[src/rtl/ams_video_pkg.sv]
// ams_video_pkg: screen mode encodings and per-mode pixel shift table
package ams_video_pkg;
    typedef enum logic [1:0] {MODE0, MODE1, MODE2, MODE3} mode_t;
    // pixel index k = phase >> MODE_SHIFT[mode]: mode 0/3 = 2 px/byte, mode 1 = 4, mode 2 = 8
    localparam logic [1:0] MODE_SHIFT [4] = '{2'd2, 2'd1, 2'd0, 2'd2};
endpackage

[src/rtl/pen_palette.sv]
// pen_palette: pen colour table plus border entry, one write port and one write-first combinational read port
// Ports: clk, rst (sync, active-high, clears every entry); we/waddr/wdata write port;
//        raddr/rdata read port. Address MSB selects the border entry; MSB with nonzero low bits is not an entry.
module pen_palette #(
    parameter int PEN_W    = 4,
    parameter int COLOUR_W = 5
) (
    input  logic                clk,
    input  logic                rst,
    input  logic                we,
    input  logic [PEN_W:0]      waddr,
    input  logic [COLOUR_W-1:0] wdata,
    input  logic [PEN_W:0]      raddr,
    output logic [COLOUR_W-1:0] rdata
);
    logic [COLOUR_W-1:0] pens [2**PEN_W];
    logic [COLOUR_W-1:0] border;
    logic                wvalid;

    assign wvalid = !waddr[PEN_W] || waddr[PEN_W-1:0] == '0;

    always_ff @(posedge clk) begin
        if (rst) begin
            for (int i = 0; i < 2**PEN_W; i++) pens[i] <= '0;
            border <= '0;
        end else if (we && wvalid) begin
            if (waddr[PEN_W]) border <= wdata;
            else pens[waddr[PEN_W-1:0]] <= wdata;
        end
    end

    // a write to the entry being read is visible in the same cycle
    assign rdata = (!rst && we && wvalid && waddr == raddr) ? wdata
                 : raddr[PEN_W] ? border : pens[raddr[PEN_W-1:0]];
endmodule

[src/rtl/video_pixel_engine.sv]
// video_pixel_engine: serialises fetched video bytes into palette colours at the pixel-slot rate
// Ports: CLK_n clock, RESET sync active-high; PIX_EN pixel slot enable; LOAD/VIDEO/DISPEN byte load;
//        MODE/MODE_SYNC mode update; PAL_WE/PAL_ADDR/PAL_DATA palette write; COLOUR/BORDER_ACT registered output.
module video_pixel_engine
    import ams_video_pkg::*;
#(
    parameter int PEN_W    = 4,
    parameter int COLOUR_W = 5
) (
    input  logic                CLK_n,
    input  logic                RESET,
    input  logic                PIX_EN,
    input  logic                LOAD,
    input  logic [7:0]          VIDEO,
    input  logic                DISPEN,
    input  logic [1:0]          MODE,
    input  logic                MODE_SYNC,
    input  logic                PAL_WE,
    input  logic [PEN_W:0]      PAL_ADDR,
    input  logic [COLOUR_W-1:0] PAL_DATA,
    output logic [COLOUR_W-1:0] COLOUR,
    output logic                BORDER_ACT
);
    mode_t               mode_r;
    logic [7:0]          byte_r;
    logic                border_f;
    logic [2:0]          phase;
    logic [2:0]          k;
    logic [3:0]          pen_full;
    logic [PEN_W-1:0]    pen;
    logic [PEN_W:0]      raddr;
    logic [COLOUR_W-1:0] rdata;

    assign k = phase >> MODE_SHIFT[mode_r];
    // bit indices wrap in 3 bits; only modes that reach a given k use the matching bits
    assign pen_full = {mode_r == MODE0 && byte_r[3'd1 - k],
                       mode_r == MODE0 && byte_r[3'd5 - k],
                       mode_r != MODE2 && byte_r[3'd3 - k],
                       byte_r[3'd7 - k]};
    assign pen = pen_full[PEN_W-1:0];
    // border entry lives at address {1, 0...}
    assign raddr = {border_f, pen & {PEN_W{!border_f}}};

    pen_palette #(.PEN_W(PEN_W), .COLOUR_W(COLOUR_W)) u_pal (
        .clk   (CLK_n),
        .rst   (RESET),
        .we    (PAL_WE),
        .waddr (PAL_ADDR),
        .wdata (PAL_DATA),
        .raddr (raddr),
        .rdata (rdata)
    );

    always_ff @(posedge CLK_n) begin
        if (RESET) begin
            COLOUR     <= '0;
            BORDER_ACT <= 1'b0;
            phase      <= '0;
            byte_r     <= '0;
            border_f   <= 1'b1;
            mode_r     <= MODE1;
        end else begin
            if (MODE_SYNC) mode_r <= mode_t'(MODE);
            if (PIX_EN) begin
                COLOUR     <= rdata;
                BORDER_ACT <= border_f;
                if (LOAD) begin
                    byte_r   <= DISPEN ? VIDEO : 8'h00;
                    border_f <= !DISPEN;
                    phase    <= '0;
                end else begin
                    phase <= phase + 3'd1;
                end
            end
        end
    end
endmodule

[config.mk]
export PLATFORM = ihp-sg13g2
export DESIGN_NAME = video_pixel_engine
export DESIGN_NICKNAME = d
export VERILOG_FILES = /design/src/rtl/ams_video_pkg.sv /design/src/rtl/pen_palette.sv /design/src/rtl/video_pixel_engine.sv
export SDC_FILE = /design/constraint.sdc
export NUM_CORES = 1
export LEC_CHECK = 0
export BUFFER_PORTS_ARGS = -buffer_cell sg13g2_buf_2
export CELL_PAD_IN_SITES_DETAIL_PLACEMENT = 0
export CELL_PAD_IN_SITES_GLOBAL_PLACEMENT = 1
export CORE_MARGIN = 25
export CORE_UTILIZATION = 50
export DETAILED_ROUTE_END_ITERATION = 16
export PLACE_DENSITY_LB_ADDON = 0.1
export REMOVE_ABC_BUFFERS = 1
export SETUP_SLACK_MARGIN = 0.15
export SYNTH_ARGS = -nofsm -noshare
export SYNTH_HDL_FRONTEND = slang
export SYNTH_SLANG_ARGS = --single-unit
export TNS_END_PERCENT = 50
[constraint.sdc]
create_clock -name CLK_n -period 2.3 [get_ports CLK_n]
set_clock_uncertainty 0.15 [all_clocks]
set_input_delay 0.575 -clock CLK_n [delete_from_list [all_inputs] [get_ports CLK_n]]
set_output_delay 0.575 -clock CLK_n [all_outputs]
set_load 0.02 [all_outputs]
Word-level counts from Yosys, hierarchy flattened

Memory sizes are Yosys's and may differ from the RTL's.
Cells that the tools add are included.

$add $sub $neg: 5
Bitwise logic cells: 2
Order comparisons: 5
Equality and inequality tests: 2
Reductions and logical operators: 17
Shift-type cells: 1
Mux-type cells: 24

Operator list:

| cell                | number |
|---|---|
| $lt 3x4->1 const B  | 4 |
| $mux 5              | 3 |
| $bmux 1 s3          | 4 |
| $mux 1              | 11 |
| $mux 8              | 1 |
| $logic_and 1x1->1   | 7 |
| $sub 3x3->3 const A | 2 |
| $eq 5x5->1          | 1 |
| $reduce_or 5->1     | 1 |
| $and 4x4->4         | 1 |
| $bmux 2 s2          | 1 |
| $logic_not 1->1     | 4 |
| $logic_not 4->1     | 1 |
| $mux 2              | 2 |
| $mux 4              | 1 |
| $reduce_and 2->1    | 2 |
| $add 3x1->3 const B | 1 |
| $ge 3x3->1 const B  | 1 |
| $mux 3              | 1 |
| $not 2->3           | 1 |
| $shr 3x2->3         | 1 |
| $sub 1x3->3 const A | 1 |
| $sub 2x3->3 const A | 1 |
| $logic_not 2->1     | 1 |
| other kinds (2)     | 2 |

Bits of input ports: 27
Register bits after elaboration: 25
Bits in writable memories: 80
Memories kept: 1

Memory list:

| name       | words | width | rd ports | clocked after Yosys merged registers in | write ports | RTL line          | source |
|---|---|---|---|---|---|---|---|
| u_pal.pens | 16    | 5     | 1        | 0                                       | 16          | pen_palette.sv:16 | `logic [COLOUR_W-1:0] pens [2**PEN_W];` |

Depth between registers and ports, before layout

Word-level depth: 13
Depth in mapped cells: 14
Mapped depth without buffers: 9

Modules after synthesis

A second synthesis with hierarchy kept.

Cells, all modules: 597
Area total of the unflattened synthesis: 10,508.7 um2

By module, submodules not included:

| module             | area each (um2) | sequential area each (um2) | instances | cells each |
|---|---|---|---|---|
| pen_palette        | 8,500.2         | 4,164.0                    | 1         | 467 |
| video_pixel_engine | 2,008.5         | 979.8                      | 1         | 130 |

Worst setup path after synthesis

Ideal clock, no wire load.

Path kind: input -> register
From: in PAL_ADDR[0]
To: reg COLOUR[4]
Slack: 0.172 ns
Arrival: 1.839 ns
Library setup time: 0.139 ns
Stages: 12
Path buffers: 3
Cells stage by stage: buf_1 -> nor2_1 -> nand4_1 -> o21ai_1 -> nand3_1 -> nor4_2 -> nand4_1 -> buf_4 -> or2_1 -> buf_4 -> mux2_1 -> a221oi_1

Cells in the longest elaborated chain, start to end: 5

RTL lines:

| item                   | RTL line                 | source |
|---|---|---|
| start: declaration     | video_pixel_engine.sv:19 | `input logic [PEN_W:0] PAL_ADDR,` |
| $logic_not 4->1        | pen_palette.sv:20        | `assign wvalid = !waddr[PEN_W] \|\| waddr[PEN_W-1:0] == '0;` |
| $logic_or 1x1->1       | pen_palette.sv:20        |  |
| $logic_and 1x1->1      | pen_palette.sv:33        | `assign rdata = (!rst && we && wvalid && waddr == raddr) ? wdata` |
| $logic_and 1x1->1 *    | pen_palette.sv:33        |  |
| $mux 5 *               | pen_palette.sv:33        |  |
| end signal: assignment | video_pixel_engine.sv:65 | `COLOUR <= rdata;` |
| end: declaration       | video_pixel_engine.sv:21 | `output logic [COLOUR_W-1:0] COLOUR,` |

Every way passes the cells marked *; elsewhere a longest branch is shown, timed or not.
A chain may end at the register's enable or synchronous reset.

Worst setup path after layout

From: reg mode_r[1]
To: reg COLOUR[1]

Cells in the longest elaborated chain, start to end: 13

RTL lines:

| item                                               | RTL line                                                                     | source |
|---|---|---|
| start: declaration                                 | video_pixel_engine.sv:24                                                     | `mode_t mode_r;` |
| start signal: assignment                           | video_pixel_engine.sv:63                                                     | `if (MODE_SYNC) mode_r <= mode_t'(MODE);` |
| $not 2->3 (implied by the code)                    | video_pixel_engine.sv:34                                                     | `assign k = phase >> MODE_SHIFT[mode_r];` |
| $bmux 2 s2                                         | video_pixel_engine.sv:34                                                     |  |
| $mux 2 (implied by the code) (2 in a row)          | video_pixel_engine.sv:34                                                     |  |
| $shr 3x2->3                                        | video_pixel_engine.sv:34                                                     |  |
| $sub 2x3->3 (tied with other cells)                | video_pixel_engine.sv:38                                                     | `mode_r != MODE2 && byte_r[3'd3 - k],` |
| $bmux 1 s3 (on tied branches)                      | video_pixel_engine.sv:38, video_pixel_engine.sv:36, video_pixel_engine.sv:37 |  |
| $mux 1 (on tied branches)                          | video_pixel_engine.sv:38, video_pixel_engine.sv:36, video_pixel_engine.sv:37 |  |
| $logic_and 1x1->1 (on tied branches)               | video_pixel_engine.sv:38, video_pixel_engine.sv:36, video_pixel_engine.sv:37 |  |
| $and 4x4->4 *                                      | video_pixel_engine.sv:42                                                     | `assign raddr = {border_f, pen & {PEN_W{!border_f}}};` |
| $mem_v2 16x5 / $eq 5x5->1 (equally long branches)  | -                                                                            |  |
| $mux 5 / $logic_and 1x1->1 (equally long branches) | pen_palette.sv:34, pen_palette.sv:33                                         |  |
| $mux 5 *                                           | pen_palette.sv:33                                                            |  |

Every way passes the cells marked *; elsewhere a longest branch is shown, timed or not. The select of a mux whose other input is x is not followed.

==> flow_summary.toml <==
[global_routing]
use_metal4_pct = 0.0343
grt_overflow_total = 0
track_usage_pct = 7.55
grt_max_degree = 17
grt_pass1_wl_mm = 33.6
grt_antenna_before_repair = 0
metal3_usage_pct = 12.7
grt.busiest_layer = "Metal2"
grt_pass1_vias = 5027
metal2_usage_pct = 18.0

[final_layout]
fin_util_pct = 60.9
antenna_cells = 0
finalNetCount = 857
layout-drive-gt1-share_pct = 9.58
area_delta_synth_final_pct = 19.4
fillCellCount = 1092
fin_cells = 835
regArea_mm2 = 0.00515
multi_input_area_mm2 = 0.00487

[drt]
drtAntennaViolNets = 0
drt_iter0_drc = 259
drcViolationCount = 0
via_per_inst = 5.83
routed_wl_mm = 21.5
wl_per_cell_um = 25.7
num_vias = 4864
drt_pass1_iterations = 4

[yosys]
yosysMostFrequentCell = "nand2_1"
ys.flop_type = "dfrbpq_1"
ys_seq_area_share_pct = 48.3
synth_top_area_share_pct = 48.3
syn_inst = 642
ys_types = 37
synth_commonest_cells = "nand2_1, dfrbpq_1, o21ai_1"
yosys-top-cells-area = "dfrbpq_1, nand2_1, o21ai_1"
avgSynthCellArea_um2 = 16.6
synth_area_mm2 = 0.0107
ys_warn_count = 1
yosysTopAreaCell = "dfrbpq_1"
ys_seq_elements = 105

[place]
pre_cts_slack_ns = 0.0272
io_buffers = 32
dp_hpwl_mm = 16.1
place_inst = 792
gp_congestion = 0.502

[critical_path]
crit_fanout = 7
critical_path_class = "flop to flop"
slowest_stage = "mux4_1"
cp.required_ns = 2.33
crit_path_frequent_cell = "a22oi_1"
worstPathCellList = "xnor2_1, a22oi_1, buf_1, nand2_1, a22oi_1, buf_2, buf_4, mux4_1, mux2_1, a221oi_1, nor4_2"
cp-end-kind = "flop"
max_stage_delay_ns = 0.25
start_kind = "flop"
arrival_ns = 2.13
reg2reg_slack_ns = 0.19
ff2ff_path_depth = 11

[floorplanning]
die_w_um = 196
die_h_um = 196
coreArea_mm2 = 0.0209
row_count = 38
dieArea_mm2 = 0.0384
nWellTaps = 0
start_util_pct = 51.0
ios = 33

[clocking]
root_buffer = "buf_8"
cts.clk_slew.worst_paths_ns = 0.03
cts_tree = "done"
htree_levels = 4
cts.sinks = 105
clk_latency_ns = 0.29
cts_buffer_depth = 2
cts_buffers = 17

[run_status]
violations = "max-fanout violations"
status = "complete, but fails checks"

[timing]
min_period_over_period_pct = 91.6
drv_fanout = 1
period_needed_ns = 2.11
slew_headroom_pct = 86.9
worst_pin_slew_ns = 0.329
tns_ns = 0
fmax_ghz = 0.475
layout_setup_ws_ns = 0.193
slew_violations = 0
setup_violations = 0
rsz0062_at_grt = "yes"
hold_viol = 0

[flow_run]
maxCapViolations = 0

[worst_hold_path]
min_path_cells = 2
hp-class = "flop to flop"

[power_and_ir_drop]
cellPowerDensity_mw_per_mm2 = 339
max-vdd-ir-drop_mv = 6.05
finalPower_uw = 4310
p_leak_uw = 0.574
-- cell usage in the layout (no fill, tap or decap), types with 3 or more instances in the layout --
cell type    n
buf_4        4
nand2_1    149
dfrbpq_2     3
nor2b_1     22
a21o_1       5
nand3b_1     8
mux2_1      35
o21ai_1     80
buf_2       42
nor4_2       3
a21oi_1     20
a22oi_1      3
or2_1        3
nand2b_1    11
inv_1       18
nor4_1       3
nor3_1      12
nand4_1      5
or3_1        3
tiehi      105
buf_16      16
buf_8        4
a221oi_1    11
nor2_1      27
nand3_1     24
dfrbpq_1   102
buf_1       79
and2_1       8
mux4_1      16
-- path summary, 6_finish.rpt --
path	startpoint	to
worst max register to register	mode_r[1]$_SDFFE_PP0P_	COLOUR[1]$_SDFFE_PP0P_
worst min register to register	byte_r[7]$_SDFFE_PP0P_	byte_r[7]$_SDFFE_PP0P_
worst min-delay path	byte_r[7]$_SDFFE_PP0P_	byte_r[7]$_SDFFE_PP0P_
worst max-delay path	mode_r[1]$_SDFFE_PP0P_	COLOUR[1]$_SDFFE_PP0P_
-- kinds of logic (layout without fill, tap and decap cells) --
group	after synthesis	in the layout	synth area share, %
AOI/OAI and AO/OA	119	119	10.9
xor gates and xnor gates	3	3	0.409
buffers and inverters	76	165	6.28
DFF	105	105	48.3
muxes	51	51	11.7
other	1	105	0.0681
and+or+nand+nor	287	287	22.4
-- layout make-up --
class / count / share of cell area [%]
multi-input cells: 460 / 38.3
clock buffers: 17 / 5.89
inverters: 13 / 0.585
tie cells: 105 / 5.99
flip-flops and latches: 105 / 40.5
repair buffers: 128 / 8.51
clock inverters: 7 / 0.299
-- state kept, by name (all words and copies together), names as in the netlist --
name and flops:
BORDER_ACT 1, COLOUR 5, border_f 1, byte_r 8, mode_r 2, phase 3
u_pal.border 5, u_pal.pens 80
-- layer usage --
layer   share of wire (%)  wire length (um)  vias up
Metal1                  -                 -     2568
Metal2                 51             11000     2215
Metal4                2.0               424        2
Metal5               0.12                26        -
Metal3                 47              9990       79
-- through the flow --
step                      hold WS [ns]  instance area, um^2
final                            0.148                12700
after global routing             0.164                12700
after CTS                        0.151                12600
after detailed placement         0.141                11700
after global placement           0.135                11700
after floorplan                  0.116                10800
-- what timing repair did --
action / 4_1_cts / 5_1_grt
hold endpoints to repair: 0 / 0
hold buffers: 0 / 0
pin swaps: 2 / 7
setup endpoints to repair: 5 / 5
resized for setup: 2 / 10
setup buffers: 4 / 15
-- power breakdown --
group,internal (uW),switching (uW)
combinational,78.7,131
sequential,2500,12.9
clock,1050,542
total,3630,686
-- worst max-delay path, delay by kind of cell (launching register included) --
| kind | cells | cell delay (ns) |
|---|---|---|
| and+or+nand+nor | 2 | 0.19 |
| DFF | 1 | 0.22 |
| buffers and inverters | 3 | 0.41 |
| muxes | 2 | 0.39 |
| AOI/OAI and AO/OA | 3 | 0.49 |
| xor gates and xnor gates | 1 | 0.13 |
No activity file was read; power rests on OpenSTA's default activity.
